## src/rtl/lsu_pkg.sv

```systemverilog
// -----------------------------------------------------------------------------
// lsu_pkg
// Shared definitions for the load/store unit: default word-address width,
// RV64 funct3 width/sign codes, the controller state encoding and a helper
// that flags addresses not aligned to the access size.
// -----------------------------------------------------------------------------
package lsu_pkg;

    // 4096 x 32-bit words = 16 KB of data memory.
    localparam int LSU_AW = 12;

    // RV64 load/store funct3 codes. Bit 2 selects zero extension on loads.
    localparam logic [2:0] F3_B   = 3'b000;
    localparam logic [2:0] F3_H   = 3'b001;
    localparam logic [2:0] F3_W   = 3'b010;
    localparam logic [2:0] F3_D   = 3'b011;
    localparam logic [2:0] F3_BU  = 3'b100;
    localparam logic [2:0] F3_HU  = 3'b101;
    localparam logic [2:0] F3_WU  = 3'b110;
    localparam logic [2:0] F3_ILL = 3'b111;

    typedef enum logic [2:0] {
        ST_IDLE,
        ST_ISSUE0,
        ST_ISSUE1,
        ST_WAIT,
        ST_DONE
    } lsu_state_e;

    // funct3[1:0] is the log2 of the access size in bytes.
    function automatic logic misaligned(input logic [2:0] funct3,
                                        input logic [2:0] addr_lo);
        logic bad;
        case (funct3[1:0])
            2'b00:   bad = 1'b0;
            2'b01:   bad = addr_lo[0];
            2'b10:   bad = |addr_lo[1:0];
            default: bad = |addr_lo;
        endcase
        return bad;
    endfunction

endpackage

```

## src/rtl/lsu_if.sv

```systemverilog
// -----------------------------------------------------------------------------
// lsu_if
// Bundles the three channels of the load/store unit:
//   in_*   : request from EX/MEM (valid/ready handshake)
//   mem_*  : 32-bit word port of the data memory (read data one cycle later)
//   out_*  : completion beat towards writeback (valid/ready handshake)
// Modports:
//   slave  : the load/store unit itself
//   master : the environment (pipeline, memory and writeback side)
// -----------------------------------------------------------------------------
interface lsu_if #(
    parameter int AW = lsu_pkg::LSU_AW
) ();

    logic          in_valid;
    logic          in_ready;
    logic          in_store;
    logic [2:0]    in_funct3;
    logic [63:0]   in_addr;
    logic [63:0]   in_wdata;
    logic [4:0]    in_rd;

    logic          mem_en;
    logic [3:0]    mem_we;
    logic [AW-1:0] mem_addr;
    logic [31:0]   mem_wdata;
    logic [31:0]   mem_rdata;

    logic          out_valid;
    logic          out_ready;
    logic          out_wb_en;
    logic [4:0]    out_rd;
    logic [63:0]   out_data;
    logic          out_err;

    modport slave (
        input  in_valid, in_store, in_funct3, in_addr, in_wdata, in_rd,
        input  mem_rdata, out_ready,
        output in_ready, mem_en, mem_we, mem_addr, mem_wdata,
        output out_valid, out_wb_en, out_rd, out_data, out_err
    );

    modport master (
        output in_valid, in_store, in_funct3, in_addr, in_wdata, in_rd,
        output mem_rdata, out_ready,
        input  in_ready, mem_en, mem_we, mem_addr, mem_wdata,
        input  out_valid, out_wb_en, out_rd, out_data, out_err
    );

endinterface

```

## src/rtl/lsu_align.sv

```systemverilog
// -----------------------------------------------------------------------------
// lsu_align
// Purely combinational byte-lane logic for a big-endian 32-bit word port
// (byte offset 0 = word bits [31:24]).
// Ports:
//   funct3_i   : access width/sign code
//   offset_i   : byte offset within the word
//   second_i   : 1 while issuing the second (low) word of a doubleword
//   st_data_i  : right-aligned store data
//   st_we_o    : byte write enables, bit 3 = offset 0
//   st_word_o  : lane-replicated write word
//   ld_hi_i    : high word of a doubleword load
//   ld_lo_i    : the addressed word (low word for a doubleword)
//   ld_data_o  : extracted and sign/zero-extended load result
// -----------------------------------------------------------------------------
module lsu_align
    import lsu_pkg::*;
(
    input  logic [2:0]  funct3_i,
    input  logic [1:0]  offset_i,
    input  logic        second_i,
    input  logic [63:0] st_data_i,
    output logic [3:0]  st_we_o,
    output logic [31:0] st_word_o,
    input  logic [31:0] ld_hi_i,
    input  logic [31:0] ld_lo_i,
    output logic [63:0] ld_data_o
);

    // Store side: replicate the data to every lane it may land in, then let
    // the enables pick the lane(s) actually written.
    always_comb begin
        // NOTE: every output gets a default first so no path leaves it
        // unassigned, which would otherwise infer a latch.
        st_we_o   = 4'b0000;
        st_word_o = 32'h0;
        case (funct3_i)
            F3_B: begin
                st_we_o   = 4'b1000 >> offset_i;
                st_word_o = {4{st_data_i[7:0]}};
            end
            F3_H: begin
                st_we_o   = offset_i[1] ? 4'b0011 : 4'b1100;
                st_word_o = {2{st_data_i[15:0]}};
            end
            F3_W: begin
                st_we_o   = 4'b1111;
                st_word_o = st_data_i[31:0];
            end
            F3_D: begin
                st_we_o   = 4'b1111;
                st_word_o = second_i ? st_data_i[31:0] : st_data_i[63:32];
            end
            default: begin
                st_we_o   = 4'b0000;
                st_word_o = 32'h0;
            end
        endcase
    end

    logic [7:0]  ld_byte;
    logic [15:0] ld_half;

    always_comb begin
        case (offset_i)
            2'd0:    ld_byte = ld_lo_i[31:24];
            2'd1:    ld_byte = ld_lo_i[23:16];
            2'd2:    ld_byte = ld_lo_i[15:8];
            default: ld_byte = ld_lo_i[7:0];
        endcase
        ld_half = offset_i[1] ? ld_lo_i[15:0] : ld_lo_i[31:16];
    end

    always_comb begin
        ld_data_o = 64'h0;
        case (funct3_i)
            F3_B:    ld_data_o = {{56{ld_byte[7]}}, ld_byte};
            F3_BU:   ld_data_o = {56'h0, ld_byte};
            F3_H:    ld_data_o = {{48{ld_half[15]}}, ld_half};
            F3_HU:   ld_data_o = {48'h0, ld_half};
            F3_W:    ld_data_o = {{32{ld_lo_i[31]}}, ld_lo_i};
            F3_WU:   ld_data_o = {32'h0, ld_lo_i};
            F3_D:    ld_data_o = {ld_hi_i, ld_lo_i};
            F3_ILL:  ld_data_o = 64'h0;
            default: ld_data_o = 64'h0;
        endcase
    end

endmodule

```

## src/rtl/load_store_unit.sv

```systemverilog
// -----------------------------------------------------------------------------
// load_store_unit
// Memory-stage access controller in front of the 16 KB data memory. Turns one
// RV64 load/store (b/h/w/d, signed or unsigned) into one or two accesses on
// the 32-bit word port and returns a completion beat with writeback data.
// Ports:
//   clk  : rising-edge clock
//   rst  : asynchronous, active-high reset
//   bus  : lsu_if.slave -- request, memory word port and completion channels
// Flow: IDLE -> ISSUE0 -> [ISSUE1 for doublewords] -> WAIT -> DONE -> IDLE,
// or IDLE -> DONE directly for a rejected request (no memory access).
// All outputs are decoded from the registered state, so a reset drops
// mem_en and out_valid immediately.
// -----------------------------------------------------------------------------
module load_store_unit
    import lsu_pkg::*;
#(
    parameter int AW = LSU_AW
) (
    input  logic clk,
    input  logic rst,
    lsu_if.slave bus
);

    lsu_state_e    state_q,  state_d;
    logic          store_q,  store_d;
    logic [2:0]    funct3_q, funct3_d;
    logic [AW-1:0] word_q,   word_d;
    logic [1:0]    off_q,    off_d;
    logic [63:0]   wdata_q,  wdata_d;
    logic [4:0]    rd_q,     rd_d;
    logic          err_q,    err_d;
    logic [31:0]   hi_q,     hi_d;
    logic [63:0]   data_q,   data_d;

    logic          req_err;
    logic [3:0]    st_we;
    logic [31:0]   st_word;
    logic [63:0]   ld_data;

    // Request checks, evaluated on the incoming request while in IDLE.
    always_comb begin
        req_err = 1'b0;
        if (bus.in_funct3 == F3_ILL)                   req_err = 1'b1;
        if (bus.in_store && bus.in_funct3[2])          req_err = 1'b1;
        if (misaligned(bus.in_funct3, bus.in_addr[2:0])) req_err = 1'b1;
        if (|bus.in_addr[63:AW+2])                     req_err = 1'b1;
        // Second word of a doubleword would wrap past the last word.
        if (bus.in_funct3 == F3_D && (&bus.in_addr[AW+1:2])) req_err = 1'b1;
    end

    lsu_align u_align (
        .funct3_i  (funct3_q),
        .offset_i  (off_q),
        .second_i  (state_q == ST_ISSUE1),
        .st_data_i (wdata_q),
        .st_we_o   (st_we),
        .st_word_o (st_word),
        .ld_hi_i   (hi_q),
        .ld_lo_i   (bus.mem_rdata),
        .ld_data_o (ld_data)
    );

    always_comb begin
        state_d  = state_q;
        store_d  = store_q;
        funct3_d = funct3_q;
        word_d   = word_q;
        off_d    = off_q;
        wdata_d  = wdata_q;
        rd_d     = rd_q;
        err_d    = err_q;
        hi_d     = hi_q;
        data_d   = data_q;

        bus.in_ready  = 1'b0;
        bus.mem_en    = 1'b0;
        bus.mem_we    = 4'b0000;
        bus.mem_addr  = '0;
        bus.mem_wdata = 32'h0;
        bus.out_valid = 1'b0;
        bus.out_wb_en = 1'b0;
        bus.out_rd    = 5'd0;
        bus.out_data  = 64'h0;
        bus.out_err   = 1'b0;

        case (state_q)
            ST_IDLE: begin
                bus.in_ready = 1'b1;
                if (bus.in_valid) begin
                    store_d  = bus.in_store;
                    funct3_d = bus.in_funct3;
                    word_d   = bus.in_addr[AW+1:2];
                    off_d    = bus.in_addr[1:0];
                    wdata_d  = bus.in_wdata;
                    rd_d     = bus.in_rd;
                    err_d    = req_err;
                    hi_d     = 32'h0;
                    data_d   = 64'h0;
                    state_d  = req_err ? ST_DONE : ST_ISSUE0;
                end
            end

            ST_ISSUE0: begin
                bus.mem_en   = 1'b1;
                bus.mem_addr = word_q;
                if (store_q) begin
                    bus.mem_we    = st_we;
                    bus.mem_wdata = st_word;
                end
                state_d = (funct3_q == F3_D) ? ST_ISSUE1 : ST_WAIT;
            end

            ST_ISSUE1: begin
                bus.mem_en   = 1'b1;
                bus.mem_addr = word_q + AW'(1);
                if (store_q) begin
                    bus.mem_we    = st_we;
                    bus.mem_wdata = st_word;
                end else begin
                    // Read data for the ISSUE0 access arrives now.
                    hi_d = bus.mem_rdata;
                end
                state_d = ST_WAIT;
            end

            ST_WAIT: begin
                if (!store_q) begin
                    data_d = ld_data;
                end
                state_d = ST_DONE;
            end

            ST_DONE: begin
                bus.out_valid = 1'b1;
                bus.out_err   = err_q;
                bus.out_wb_en = !store_q && !err_q;
                bus.out_rd    = rd_q;
                bus.out_data  = data_q;
                if (bus.out_ready) begin
                    state_d = ST_IDLE;
                end
            end

            default: state_d = ST_IDLE;
        endcase
    end

    // NOTE: sequential state uses non-blocking assignments so every register
    // samples the pre-edge values, independent of statement order.
    always_ff @(posedge clk or posedge rst) begin
        if (rst) begin
            state_q  <= ST_IDLE;
            store_q  <= 1'b0;
            funct3_q <= 3'b000;
            word_q   <= '0;
            off_q    <= 2'b00;
            wdata_q  <= 64'h0;
            rd_q     <= 5'd0;
            err_q    <= 1'b0;
            hi_q     <= 32'h0;
            data_q   <= 64'h0;
        end else begin
            state_q  <= state_d;
            store_q  <= store_d;
            funct3_q <= funct3_d;
            word_q   <= word_d;
            off_q    <= off_d;
            wdata_q  <= wdata_d;
            rd_q     <= rd_d;
            err_q    <= err_d;
            hi_q     <= hi_d;
            data_q   <= data_d;
        end
    end

endmodule

```

## src/flat_wrapper.sv

```systemverilog
// flat-port wrapper written by rule: the top's interface ports become plain ports
module load_store_unit_flat import lsu_pkg::*;
#(
    parameter int AW = LSU_AW
)
  (clk, rst, bus_in_valid, bus_in_store, bus_in_funct3, bus_in_addr, bus_in_wdata, bus_in_rd, bus_mem_rdata, bus_out_ready, bus_in_ready, bus_mem_en, bus_mem_we, bus_mem_addr, bus_mem_wdata, bus_out_valid, bus_out_wb_en, bus_out_rd, bus_out_data, bus_out_err);
  lsu_if #(.AW(AW)) bus_i ();
  input  logic clk;
  input  logic rst;
  input wire logic [$bits(bus_i.in_valid)-1:0] bus_in_valid;
  input wire logic [$bits(bus_i.in_store)-1:0] bus_in_store;
  input wire logic [$bits(bus_i.in_funct3)-1:0] bus_in_funct3;
  input wire logic [$bits(bus_i.in_addr)-1:0] bus_in_addr;
  input wire logic [$bits(bus_i.in_wdata)-1:0] bus_in_wdata;
  input wire logic [$bits(bus_i.in_rd)-1:0] bus_in_rd;
  input wire logic [$bits(bus_i.mem_rdata)-1:0] bus_mem_rdata;
  input wire logic [$bits(bus_i.out_ready)-1:0] bus_out_ready;
  output wire logic [$bits(bus_i.in_ready)-1:0] bus_in_ready;
  output wire logic [$bits(bus_i.mem_en)-1:0] bus_mem_en;
  output wire logic [$bits(bus_i.mem_we)-1:0] bus_mem_we;
  output wire logic [$bits(bus_i.mem_addr)-1:0] bus_mem_addr;
  output wire logic [$bits(bus_i.mem_wdata)-1:0] bus_mem_wdata;
  output wire logic [$bits(bus_i.out_valid)-1:0] bus_out_valid;
  output wire logic [$bits(bus_i.out_wb_en)-1:0] bus_out_wb_en;
  output wire logic [$bits(bus_i.out_rd)-1:0] bus_out_rd;
  output wire logic [$bits(bus_i.out_data)-1:0] bus_out_data;
  output wire logic [$bits(bus_i.out_err)-1:0] bus_out_err;
  assign bus_i.in_valid = bus_in_valid;
  assign bus_i.in_store = bus_in_store;
  assign bus_i.in_funct3 = bus_in_funct3;
  assign bus_i.in_addr = bus_in_addr;
  assign bus_i.in_wdata = bus_in_wdata;
  assign bus_i.in_rd = bus_in_rd;
  assign bus_i.mem_rdata = bus_mem_rdata;
  assign bus_i.out_ready = bus_out_ready;
  assign bus_in_ready = bus_i.in_ready;
  assign bus_mem_en = bus_i.mem_en;
  assign bus_mem_we = bus_i.mem_we;
  assign bus_mem_addr = bus_i.mem_addr;
  assign bus_mem_wdata = bus_i.mem_wdata;
  assign bus_out_valid = bus_i.out_valid;
  assign bus_out_wb_en = bus_i.out_wb_en;
  assign bus_out_rd = bus_i.out_rd;
  assign bus_out_data = bus_i.out_data;
  assign bus_out_err = bus_i.out_err;
  load_store_unit #(.AW(AW)) u_core (.clk(clk), .rst(rst), .bus(bus_i));
endmodule
```

## config.mk

```make
export PLATFORM = asap7
export DESIGN_NAME = load_store_unit_flat
export DESIGN_NICKNAME = d
export VERILOG_FILES = /design/src/rtl/lsu_pkg.sv /design/src/rtl/lsu_if.sv /design/src/rtl/lsu_align.sv /design/src/rtl/load_store_unit.sv /design/src/flat_wrapper.sv
export SDC_FILE = /design/constraint.sdc
export NUM_CORES = 1
export LEC_CHECK = 0
export BUFFER_PORTS_ARGS = -buffer_cell BUFx2_ASAP7_75t_R
export CAP_MARGIN = 15
export CORE_AREA = 1.2 1.2 17.4 17.6
export CORNER = TC
export DETAILED_ROUTE_END_ITERATION = 10
export DIE_AREA = 0 0 18.6 18.8
export PLACE_DENSITY = 0.87
export SYNTH_ARGS = -nofsm -noshare
export SYNTH_HDL_FRONTEND = slang
export SYNTH_SLANG_ARGS = --single-unit
```

## constraint.sdc

```tcl
# times in ps, capacitances in fF
create_clock -name clk -period 909 [get_ports clk]
set_input_delay 136.35 -clock clk [delete_from_list [all_inputs] [get_ports clk]]
set_output_delay 136.35 -clock clk [all_outputs]
set_load 2 [all_outputs]
```

# Yosys cells after proc, flatten, opt, wreduce, memory -nomap -nowiden
# Index checks and enable logic that the tools add are counted.
[totals]
in_bits = 173
reg_bits = 187
[op_classes]
eq_ne = 21
n_addsub = 1
n_mux = 36
n_shift = 1
reduce_logical = 21
[op_table]
columns = ["op", "count"]
rows = [
  ["64-bit one-hot mux with 8 select lines", 1],
  ["64-bit 2-to-1 mux", 3],
  ["32-bit 2-to-1 mux", 5],
  ["32-bit one-hot mux with 4 select lines", 1],
  ["64-bit one-hot mux with 2 select lines", 1],
  ["32-bit one-hot mux with 2 select lines", 1],
  ["50-bit OR reduction", 1],
  ["12-bit one-hot mux with 2 select lines", 1],
  ["8-bit one-hot mux with 3 select lines", 1],
  ["3-bit equality test (second input constant)", 6],
  ["16-bit 2-to-1 mux", 1],
  ["3-bit by 2-bit equality test with 1-bit output (second input constant)", 5],
  ["3-bit one-hot mux with 5 select lines", 1],
  ["12-bit by 1-bit adder with 12-bit output (second input constant)", 1],
  ["4-bit 2-to-1 mux", 3],
  ["4-bit one-hot mux with 3 select lines", 1],
  ["12-bit AND reduction", 1],
  ["1-bit 2-to-1 mux", 11],
  ["3-bit 2-to-1 mux", 3],
  ["2-bit inequality test (second input constant)", 4],
  ["3-bit by 1-bit equality test with 1-bit output (second input constant)", 2],
  ["3-bit zero test", 2],
  ["3-bit AND reduction", 2],
  ["2-bit OR reduction", 3],
  ["other kinds (11)", 19],
]

# Depth between registers and ports, before layout
# Gate-level depths: netlist (run 1).
[logic_depth]
word_depth = 9
depth_mapped = 9
ltp_nobuf = 5

# Modules after synthesis
# Synthesis (run 1) repeated with hierarchy kept, for this count alone.
[hier_totals]
hier_cells = 1225
hier_area_um2 = 168.180
[modules_own_cells]
columns = ["mod", "instances", "area_per_inst_um2", "cells_each"]
rows = [
  ["load_store_unit", 1, 133.801, 906],
  ["lsu_align", 1, 34.380, 319],
]

# Least setup slack after synthesis (run 1)
# No wires, ideal clock.
[synth_timing]
path_kind = "register to output"
startpoint = "register u_core.word_q[1]"
endpoint = "output bus_mem_addr[11]"
path_slack_ps = 475.3
arrival_ps = 297.3
stages_incl_launch_ff = 8
path_cell_list = "DFFASRHQNx1 BUFx6f OR4x2 OR5x1 BUFx3 OR5x1 AND3x1 AO21x2"
[synth_via]
elab_chain_len = 2
[synth_lines]
columns = ["element", "line_no", "source"]
rows = [
  ["start: declaration", "load_store_unit.sv:28", "logic [AW-1:0] word_q, word_d;"],
  ["start signal: assignment", "load_store_unit.sv:167", "word_q <= word_d;"],
  ["12-bit by 1-bit adder with 12-bit output", "load_store_unit.sv:116", "bus.mem_addr = word_q + AW'(1);"],
  ["12-bit one-hot mux with 2 select lines", "load_store_unit.sv:87", "case (state_q)"],
  ["end: declaration", "flat_wrapper.sv:21", "output wire logic [$bits(bus_i.mem_addr)-1:0] bus_mem_addr;"],
]
# No other way between the ends.

# Worst setup path after layout (run 1)
[layout_timing]
startpoint = "register u_core.funct3_q[2]"
endpoint = "output bus_mem_wdata[29]"
[layout_via]
elab_chain_len = 4
elab_cells_between_ends = 7
[layout_lines]
columns = ["element", "line_no", "source"]
rows = [
  ["start: declaration", "load_store_unit.sv:27", "logic [2:0] funct3_q, funct3_d;"],
  ["start signal: assignment", "load_store_unit.sv:166", "funct3_q <= funct3_d;"],
  ["3-bit by 2-bit equality test with 1-bit output (tied with other cells)", "lsu_align.sv:37", "case (funct3_i)"],
  ["32-bit one-hot mux with 4 select lines (*)", "lsu_align.sv:37", ""],
  ["32-bit 2-to-1 mux (*)", "load_store_unit.sv:107, load_store_unit.sv:117", ""],
  ["32-bit 2-to-1 mux (*)", "--", ""],
  ["end: declaration", "flat_wrapper.sv:22", "output wire logic [$bits(bus_i.mem_wdata)-1:0] bus_mem_wdata;"],
]
# Mark *: on every way between the ends. The rest lies on a longest branch, timed or not.

==> reports/qor.txt, run 1 <==
Outcome: finished clean
CP Launch Type: flip-flop
CP arrival: 574 ps
GR Overflow Total: 0
Initial Util: 58.0%
Setup CP Type: reg2out
Worst Max-Slew Pin Slew: 311 ps
RSZ-0062 raised after global routing: no
Clock Sink Count: 187
Final Net Count: 1616
Critical path's top delay family: simple AND/OR/NAND/NOR gates
Yosys Warn Count: 1
Vias: 11800
Residual DRC count: 0
Setup TNS: 0 ps
Seq cells post-synth: 187
CTS tree: built
Most common cell after layout, fill and taps aside: BUFx2
Detailed Route WL: 3.83 mm
Crit Path Max Fanout: 33
Final worst-path cycle share: 78.2%
CTS resizes: 0
Largest net degree at the start of global routing: 148
Mapped cell area: 152 um^2
Fill cells: 1367
Root Buffer: BUFx4
NetSw: 0.000224 W
Sw Ratio: 36.8%
Die Height: 18.8 um
Worst slack at placement: 297 ps
Critical path endpoint category: output port
DR pass1 iterations: 4
M4 usage: 5.56%
GP Congestion: 0.572
FMAX: 1410 MHz
Min cycle time layout: 710 ps
Synthesis-to-layout area growth: 21.8%
DP HPWL: 2.85 mm
H-tree levels: 4
WP buf/inv: 2
Clock power frac: 33.3%
MaxCap Viol Count: 0
Tot GR Track Use: 13.0%
Row count: 60
Endpoints failing hold: 0
CP max-delay cell: DFFASRHQNx1
Sequential Power Share: 39.7%
Die Span X: 18.6 um
WP data required: 773 ps
DR iter-0 viols: 477
Internal power: 0.000384 W
Most frequent cells in the layout: 294 x BUFx2, 187 x DFFASRHQNx1, 187 x TIEHIx1, 165 x OA21x2, 95 x NOR2x1
Crit-path cells: INVx1, OR3x1, OR2x2, OA222x2, AOI21x1, BUFx2
Max Slew Vio Count: 0
Global-route wire length before repair: 5.78 mm
PortBufs: 294
Hold bufs inserted after CTS: 0
Post-Synthesis Cells: 1026
Die ar.: 350 um^2
Vias in the first global route: 10700
Unique cell type count in the Yosys netlist: 34
Share of post-route cells with drive strength above 1: 44.2%
Clock Pin Slew Worst Setup and Hold Paths: 21 ps
Clk buf depth: 2
Worst vdd rail ir drop: 1650 uV
DR vias/cell: 7.50
Busiest layer in global routing: M2
Slew HR: 2.69%
Final Setup Violations: 0
Pwr dens: 3290 nW/um^2
ANT cells: 0
Post-synthesis sequential area ratio: 46.7%
Hold Crit Class: reg2reg
Avg Inst Size Synth: 0.148 um^2
Clock Latency Late Sink: 87 ps
Grt M2 use: 28.5%
Hold Worst Slack: 64.7 ps
Antenna viol nets, final: 0
Core area: 262 um^2
GR Layer Usage M3: 25.8%
Clk_skew: 6.64 ps
Io pins: 295
WL/cell: 2.43 um
Comb power frac: 27.1%
Max stage delay on crit path: 116 ps
CTS buffer count: 17
Lkg Pwr: 141 nW
Postcts setup bufs: 0
Fin worst setup slack: 199 ps
synth_stat cells (all sizes together):
master     number  area (um^2)
AO22            1        0.131
NOR2           95         8.31
AO21           32         2.81
AOI211          3        0.525
OR2            65         5.69
AND4            3        0.306
AO221           8         1.17
OAI21          34         3.97
NAND3           1        0.292
AOI22           1        0.146
TIEHI           1       0.0437
OR3             8        0.700
AND3           14         1.22
INV            48         2.10
OA211           1        0.117
AND2           39         3.41
OA222          24         4.20
OR4            17         1.78
OA21          165         16.8
OAI22           8         1.17
NAND2          85         7.44
AOI21          51         5.95
OA22            1        0.146
BUF            90         6.82
DFFASRHQN     187         70.9
AO32           34         3.97
OR5             2        0.233
AO222           8         1.40
worst min-delay path, stage by stage (launching register included):
cell and delay [ps]:
DFFASRHQNx1 56, OR2x2 23, AOI21x1 8
state kept, by name, indices dropped and copies added, names as in the netlist:
name,count
u_core.data_q,64
u_core.err_q,1
u_core.funct3_q,3
u_core.hi_q,32
u_core.off_q,2
u_core.rd_q,5
u_core.state_q,3
u_core.store_q,1
u_core.wdata_q,64
u_core.word_q,12
cell type report:
class	count	area, um^2	area share, %
inverters	48	2.14	1.16
multi-input cells	700	71.9	38.9
well taps	120	3.50	1.89
clock buffers	20	3.95	2.14
flip-flops and latches	187	70.9	38.3
tie cells	187	8.18	4.42
repair buffers	302	22.2	12.0
clock inverters	12	2.07	1.12
power groups by stage:
stage          logic [W]  clock network [W]  registers, W
3_3_place_gp    0.000160                  0      0.000245
2_1_floorplan   0.000147                  0      0.000232
4_1_cts         0.000163           0.000202      0.000241
6_report        0.000165           0.000202      0.000241
5_1_grt         0.000172           0.000209      0.000243
3_5_place_dp    0.000163                  0      0.000245
worst paths after layout:
path | start | end | slack, ps | cells past startpoint
worst max-delay path | u_core.funct3_q[2]$_DFFE_PP0P_ | bus_mem_wdata[29] | 199 | 6
worst min-delay path | u_core.hi_q[30]$_DFFE_PP0P_ | u_core.data_q[62]$_DFFE_PP0P_ | 65 | 2
min in group asynchronous | rst | u_core.data_q[23]$_DFFE_PP0P_ | 66 | 2
worst max register to register | u_core.store_q$_DFFE_PP0P_ | u_core.data_q[27]$_DFFE_PP0P_ | 402 | 5
max in group asynchronous | rst | u_core.wdata_q[63]$_DFFE_PP0P_ | 647 | 3
worst min register to register | u_core.hi_q[30]$_DFFE_PP0P_ | u_core.data_q[62]$_DFFE_PP0P_ | 65 | 2
logic make-up after synthesis:
family	synth area share, %
other	0.0288
buffers and inverters	5.88
AOI/OAI and AO/OA	28.0
DFF	46.7
and+or+nand+nor	19.4
per-stage QoR:
stage               total power (W)  util [%]  area (um^2)  std cells
detailed placement         0.000407      68.4          179       1544
CTS                        0.000606      70.7          185       1576
finish                     0.000608      70.7          185       1576
global route               0.000624      70.7          185       1576
global placement           0.000405      68.4          179       1544
floorplan                  0.000379         -          160       1212
routing by layer:
layer / wire, um / vias to the layer above / share of wire [%]
M4: 577 / 211 / 15
M6: 0 / 0 / 0
M7: 0 / - / 0
M3: 1850 / 1067 / 48
M1: - / 4231 / -
M5: 220 / 0 / 5.7
M2: 1180 / 6308 / 31
No activity file was read; power rests on OpenSTA's default activity.
==> inputs of run 2 (changes only) <==
--- a/config.mk
+++ b/config.mk
@@ -5,13 +5,14 @@
 export SDC_FILE = /design/constraint.sdc
 export NUM_CORES = 1
 export LEC_CHECK = 0
+export ABC_AREA = 1
 export BUFFER_PORTS_ARGS = -buffer_cell BUFx2_ASAP7_75t_R
 export CAP_MARGIN = 15
-export CORE_AREA = 1.2 1.2 17.4 17.6
+export CORE_AREA = 1.2 1.2 19.5 19.7
 export CORNER = TC
 export DETAILED_ROUTE_END_ITERATION = 10
-export DIE_AREA = 0 0 18.6 18.8
-export PLACE_DENSITY = 0.87
+export DIE_AREA = 0 0 20.7 20.9
+export PLACE_DENSITY = 0.79
 export SYNTH_ARGS = -nofsm -noshare
 export SYNTH_HDL_FRONTEND = slang
 export SYNTH_SLANG_ARGS = --single-unit
==> constraint.sdc (replaced) <==
# times in ps, capacitances in fF
create_clock -name clk -period 590 [get_ports clk]
set_input_delay 88.5 -clock clk [delete_from_list [all_inputs] [get_ports clk]]
set_output_delay 88.5 -clock clk [all_outputs]
set_load 2 [all_outputs]
==> run 2 against run 1 <==
Net effect:
- sequential power rose by 95%
- non-clock buffer count rose by 5
- final cell count rose by 15%
- clock skew barely moved
==> reports/qor.txt, run 2 <==
Setup CP Type: reg2out
Largest registers: u_core.data_q: 64 flops, u_core.wdata_q: 64 flops, u_core.hi_q: 32 flops
Antenna viol nets, final: 0
Clock Latency Late Sink: 87 ps
MaxCap Viol Count: 0
Residual DRC count: 0
ANT cells: 0
Synthesis-to-layout area growth: 18.9%
Postcts setup bufs: 0
Global-route wire length before repair: 6.35 mm
GR Overflow Total: 0
Routed length on M3: 1.95 mm
Clk_skew: 6.60 ps
WP data required: 501 ps
Main area contributors after synthesis: DFFASRHQNx1 42%, NOR2x1 7.5%, AO21x1 7.1%
Yosys Warn Count: 1
GP Congestion: 0.594
RSZ-0062 raised after global routing: no
Row count: 67
DR iter-0 viols: 328
Mapped cell area: 167 um^2
CP arrival: 481 ps
Pwr dens: 7260 nW/um^2
Avg Inst Size Synth: 0.133 um^2
Clock Sink Count: 187
Outcome: finished clean
Post-synth top area cell: DFFASRHQNx1
Yosys top cell area share: 42.4%
Post-synthesis sequential area ratio: 42.4%
Vias: 13100
H-tree levels: 4
Detailed Route WL: 4.15 mm
Die ar.: 433 um^2
Slew HR: 9.65%
Die Span X: 20.7 um
Ys async rst share: 100%
Post-Layout Cell Count: 1810
Final Cell Area: 199 um^2
CTS tree: built
Largest net degree at the start of global routing: 104
Final core utilization: 60.2%
Most frequent cells in the layout: 294 x BUFx2, 187 x DFFASRHQNx1, 187 x TIEHIx1, 144 x NOR2x1, 136 x AO21x1
Die Height: 20.9 um
Fin worst setup slack: 20.9 ps
Worst slack at placement: 119 ps
Endpoints failing hold: 0
Seq cells post-synth: 187
Lkg Pwr: 144 nW
Placed instance area: 193 um^2
Count leader, synth: DFFASRHQNx1
CTS resizes: 0
Post-Synthesis Cells: 1253
DR pass1 iterations: 4
M2 WL: 1.34 mm
FF+latch area: 70.9 um^2
DP HPWL: 3.13 mm
Final Setup Violations: 0
Core area: 330 um^2
Clk buf depth: 2
Share of post-route cells with drive strength above 1: 27.7%
Final worst-path cycle share: 96.5%
Inst Count DP: 1778
Most frequent cells after synthesis: 187 x DFFASRHQNx1, 144 x NOR2x1, 136 x AO21x1
Synth Flop Type: DFFASRHQNx1
DR vias/cell: 7.25
Tot GR Track Use: 11.4%
Max Slew Vio Count: 0
Setup TNS: 0 ps
Worst vdd rail ir drop: 3590 uV
Crit Path Max Fanout: 41
Multi-input gate area: 81.3 um^2
CP Launch Type: flip-flop
Min cycle time layout: 569 ps
Unique cell type count in the Yosys netlist: 33
Most common cell after layout, fill and taps aside: BUFx2
Critical path endpoint category: output port
CTS buffer count: 17
Worst reg2reg path depth: 8
Root Buffer: BUFx4
Fill cells: 1816
Worst Max-Slew Pin Slew: 289 ps
Routed length on M4: 599 um
FMAX: 1760 MHz
Final Net Count: 1836
Hold bufs inserted after CTS: 0
Vias in the first global route: 11900
WL/cell: 2.29 um
Hold Crit Class: in2async
Clock Pin Slew Worst Setup and Hold Paths: 19 ps
Initial Util: 50.6%
Io pins: 295
PortBufs: 294
-- run 2: changes by cell type in the layout (fill, tap and decap cells not counted), moves of 18 or more --
cell     before  now
AND2x2       39   69
AND3x1       14   80
AO21x1       31  136
AO22x1        1   33
AOI21x1      51   28
INVx1        47  110
NAND2x1      85  103
NOR2x1       95  144
OA21x2      165   24
OA222x2      24    0
OAI21x1      34   64
OR2x2        65    0
OR3x1         8   96
-- run 2: where the power goes --
part	internal [W]	total [W]	leakage [nW]	switching (W)
Combinational	0.000266	0.000674	108	0.000408
Clock	0.000141	0.000300	7.28	0.000159
Sequential	0.000404	0.000470	28.9	0.0000655
-- run 2: critical path: stages, from the launching register on --
cell and delay [ps]:
DFFASRHQNx1 56, BUFx3 38, INVx2 33, NAND2x2 25
NOR2x1 18, BUFx3 47, INVx1 32, NOR2x2 28
INVx3 35, OA21x2 32, AOI21x1 9, BUFx2 27
-- run 2: stage by stage --
stage                     hold slack (ps)  total power [W]
final                                11.9          0.00144
after CTS                            18.3          0.00144
after global routing                 14.0          0.00149
after global placement               67.8          0.00114
after detailed placement             67.7          0.00114
after floorplan                      66.1          0.00109
-- run 2: logic make-up after synthesis --
| kind of cell | Yosys count | synth area share, % |
|---|---|---|
| buffers and inverters | 221 | 8.91 |
| AND/OR/NAND/NOR | 507 | 27.0 |
| other | 1 | 0.0262 |
| flip-flops | 187 | 42.4 |
| AO/OA/AOI/OAI | 337 | 21.6 |
-- run 2: path summary, 6_finish.rpt --
path                                           startpoint                             end  slack (ps)
max in group asynchronous                             rst      u_core.rd_q[3]$_DFFE_PP0P_         411
hold reg to reg                u_core.hi_q[3]$_DFFE_PP0P_      u_core.hi_q[3]$_DFFE_PP0P_          68
hold / removal                                        rst  u_core.wdata_q[41]$_DFFE_PP0P_          12
setup reg to reg              u_core.off_q[1]$_DFFE_PP0P_   u_core.data_q[55]$_DFFE_PP0P_         179
setup / recovery           u_core.funct3_q[1]$_DFFE_PP0P_               bus_mem_wdata[15]          21
min in group clk                         bus_in_wdata[61]  u_core.wdata_q[61]$_DFFE_PP0P_          20
-- run 2: area by class of cell --
class,instances,area share (%)
Inverter,119,2.74
Tie cell,187,4.11
Sequential cell,187,35.7
Multi-Input combinational cell,844,40.9
Clock buffer,18,1.80
Tap cell,134,1.97
Timing Repair Buffer,307,11.5
Clock inverter,14,1.28
-- run 2: per-layer routing --
layer  vias up  part of all wire, %  global-route usage, %
M7           -                    0                      0
M6           0                    0                      0
M5           0                  6.4                   4.19
M4         215                   14                   4.67
M3        1099                   47                   22.0
M2        6988                   32                   25.3
M1        4827                    -                      -
==> inputs of run 3 (changes only) <==
--- a/config.mk
+++ b/config.mk
@@ -8,11 +8,13 @@
 export ABC_AREA = 1
 export BUFFER_PORTS_ARGS = -buffer_cell BUFx2_ASAP7_75t_R
 export CAP_MARGIN = 15
-export CORE_AREA = 1.2 1.2 19.5 19.7
+export CORE_AREA = 1.2 1.2 20.4 20.6
 export CORNER = TC
 export DETAILED_ROUTE_END_ITERATION = 10
-export DIE_AREA = 0 0 20.7 20.9
-export PLACE_DENSITY = 0.79
+export DIE_AREA = 0 0 21.6 21.8
+export PLACE_DENSITY = 0.78
 export SYNTH_ARGS = -nofsm -noshare
 export SYNTH_HDL_FRONTEND = slang
+export SYNTH_HIERARCHICAL = 1
+export SYNTH_MINIMUM_KEEP_SIZE = 0
 export SYNTH_SLANG_ARGS = --single-unit
==> run 3 against run 2 <==
Net effect:
- via count rose by 5.6%
- critical endpoint is now bus_mem_wdata[18]
- sequential cell count unchanged
- clock skew is 2.1 ps higher
- sequential power is 5.1% lower
- highest routed layer unchanged
- worst hold slack gained 4.9 ps
==> reports/qor.txt, run 3 <==
Outcome: finished clean
Die ar.: 471 um^2
Post-synth top area cell: DFFASRHQNx1
Slew HR: 25.9%
RSZ-0062 raised after global routing: no
M2 WL: 1.49 mm
Worst reg2reg path depth: 7
Comb power frac: 54.9%
Residual DRC count: 0
Share of post-route cells with drive strength above 1: 30.5%
Tot GR Track Use: 11.0%
Initial Util: 50.5%
Max Slew Vio Count: 0
Final core utilization: 59.5%
Ys async rst share: 100%
Synth Flop Type: DFFASRHQNx1
Sequential Power Share: 26.9%
DR pass1 iterations: 4
Lkg Pwr: 162 nW
Io pins: 295
Most frequent cells in the layout: 295 x BUFx2, 277 x INVx1, 187 x DFFASRHQNx1, 187 x TIEHIx1, 170 x NAND2x1
Row count: 71
Synthesis-to-layout area growth: 17.9%
Clk_skew: 8.74 ps
RR Endpoint: u_core/data_q[35]$_DFFE_PP0P_
Clock Latency Late Sink: 90 ps
Post-Synthesis Cells: 1469
Overall power: 0.00166 W
Critical path endpoint category: output port
GR Overflow Total: 0
ANT cells: 0
WL/cell: 2.11 um
Routed length on M3: 2.11 mm
CP Launch Type: flip-flop
Clk buf depth: 2
Sw Ratio: 47.5%
Die Span X: 21.6 um
PortBufs: 294
Count leader, synth: INVx1
Yosys top cell area share: 38.3%
Inst Count DP: 2007
Hold Crit Class: in2async
Most frequent cells after synthesis: 279 x INVx1, 187 x DFFASRHQNx1, 170 x NAND2x1
Final Net Count: 2060
Internal power: 0.000870 W
MaxCap Viol Count: 0
Reg2reg setup slack: 151 ps
Pwr dens: 7610 nW/um^2
Largest registers: u_core/data_q: 64 flops, u_core/wdata_q: 64 flops, u_core/hi_q: 32 flops
Main area contributors after synthesis: DFFASRHQNx1 38%, NAND2x1 8.0%, AO22x2 7.1%
CTS buffer count: 17
Worst r2r src: u_core/funct3_q[0]$_DFFE_PP0P_
WP data required: 501 ps
Crit Path Max Fanout: 33
Mapped cell area: 185 um^2
Avg Inst Size Synth: 0.126 um^2
FMAX: 1760 MHz
Seq cells post-synth: 187
Clock Pin Slew Worst Setup and Hold Paths: 19 ps
Global-route wire length before repair: 6.68 mm
Setup TNS: 0 ps
Most common cell after layout, fill and taps aside: BUFx2
Post-Layout Cell Count: 2042
Endpoints failing hold: 0
CTS tree: built
Clock power frac: 18.2%
Postcts setup bufs: 0
NetSw: 0.000788 W
Post-synthesis sequential area ratio: 38.3%
Antenna viol nets, final: 0
GP Congestion: 0.557
Min cycle time layout: 569 ps
Worst Max-Slew Pin Slew: 237 ps
Root Buffer: BUFx4
Worst vdd rail ir drop: 4240 uV
Final Setup Violations: 0
Largest net degree at the start of global routing: 187
Unique cell type count in the Yosys netlist: 32
Clock Sink Count: 187
DR vias/cell: 6.79
H-tree levels: 4
Routed length on M4: 567 um
Final worst-path cycle share: 96.5%
Vias: 13900
Vias in the first global route: 12800
Detailed Route WL: 4.32 mm
Yosys Warn Count: 34
DP HPWL: 3.26 mm
Setup CP Type: reg2out
Core area: 366 um^2
CP arrival: 481 ps
Die Height: 21.8 um
Fin worst setup slack: 20.5 ps
DR iter-0 viols: 343
Worst slack at placement: 119 ps
## run 3: changes by cell type after synthesis, moves of 33 or more
cell | previous run | this run
OAI21x1 | 64 | 28
NOR3x1 | 1 | 34
NAND2x1 | 103 | 170
OR3x1 | 96 | 1
AO22x2 | 0 | 90
AND2x2 | 69 | 104
INVx1 | 113 | 279
## run 3: power groups by stage
| stage | clock (W) | sequential (W) | combinational (W) |
|---|---|---|---|
| 3_3_place_gp | 0 | 0.000453 | 0.000889 |
| 4_1_cts | 0.000303 | 0.000447 | 0.000902 |
| 6_report | 0.000302 | 0.000446 | 0.000910 |
| 3_5_place_dp | 0 | 0.000454 | 0.000899 |
| 5_1_grt | 0.000315 | 0.000451 | 0.000954 |
| 2_1_floorplan | 0 | 0.000448 | 0.000828 |
## run 3: layout make-up
class | instances | area [um^2]
sequential | 187 | 70.9
multi-input combinational | 899 | 92.3
tie | 187 | 8.18
tap | 142 | 4.14
clock inverter | 14 | 2.30
inverter | 284 | 12.6
fill | 1996 | 148
timing repair buffer | 311 | 24.0
clock buffer | 18 | 3.57
## run 3: worst max-delay path by stage
stage,end,startpoint
2_1_floorplan,bus_mem_wdata[14],u_core/state_q[1]$_DFFE_PP0P_
3_3_place_gp,bus_mem_wdata[16],u_core/state_q[1]$_DFFE_PP0P_
3_5_place_dp,bus_mem_wdata[18],u_core/state_q[1]$_DFFE_PP0P_
4_1_cts,bus_mem_wdata[3],u_core/state_q[1]$_DFFE_PP0P_
5_1_grt,bus_mem_wdata[18],u_core/state_q[1]$_DFFE_PP0P_
6_report,bus_mem_wdata[18],u_core/state_q[1]$_DFFE_PP0P_
## run 3: per-stage QoR
stage	area, um^2	hold WS, ps
6_report	218	16.7
5_1_grt	218	9.70
4_1_cts	217	13.8
3_5_place_dp	211	67.7
3_3_place_gp	211	67.5
2_1_floorplan	193	66.1
## run 3: repair_timing
| action | CTS | global route |
|---|---|---|
| gates resized for setup | 0 | 1 |
| hold buffers | 1 | 0 |
| endpoints found under the setup margin | 0 | 12 |
| hold endpoints to repair | 1 | 0 |
## run 3: layer usage
metal | part of all wire [%] | track usage (%) | up-vias
M1 | - | - | 5268
M5 | 3.4 | 2.57 | 0
M4 | 13 | 5.14 | 157
M3 | 49 | 22.4 | 929
M2 | 34 | 24.0 | 7506
M7 | 0 | 0 | -
M6 | 0 | 0 | 0
## run 3: cell families (layout without fill, tap and decap cells)
kind of cell / after synthesis / after routing / share of synthesized area (%)
other: 1 / 187 / 0.0237
buffers and inverters: 382 / 627 / 11.7
AO/OA/AOI/OAI: 324 / 324 / 20.3
AND/OR/NAND/NOR: 573 / 573 / 29.5
XOR/XNOR: 2 / 2 / 0.173
flip-flops: 187 / 187 / 38.3
## run 3: critical path: stages, from the launching register on
cell and delay, ps:
DFFASRHQNx1 70, INVx1 21, AND3x4 57, INVx3 49, BUFx3 48, NAND2x1 20
NOR2x1 16, NOR2x1 21, OAI21x1 14, INVx1 15, NOR2x1 13, BUFx2 24
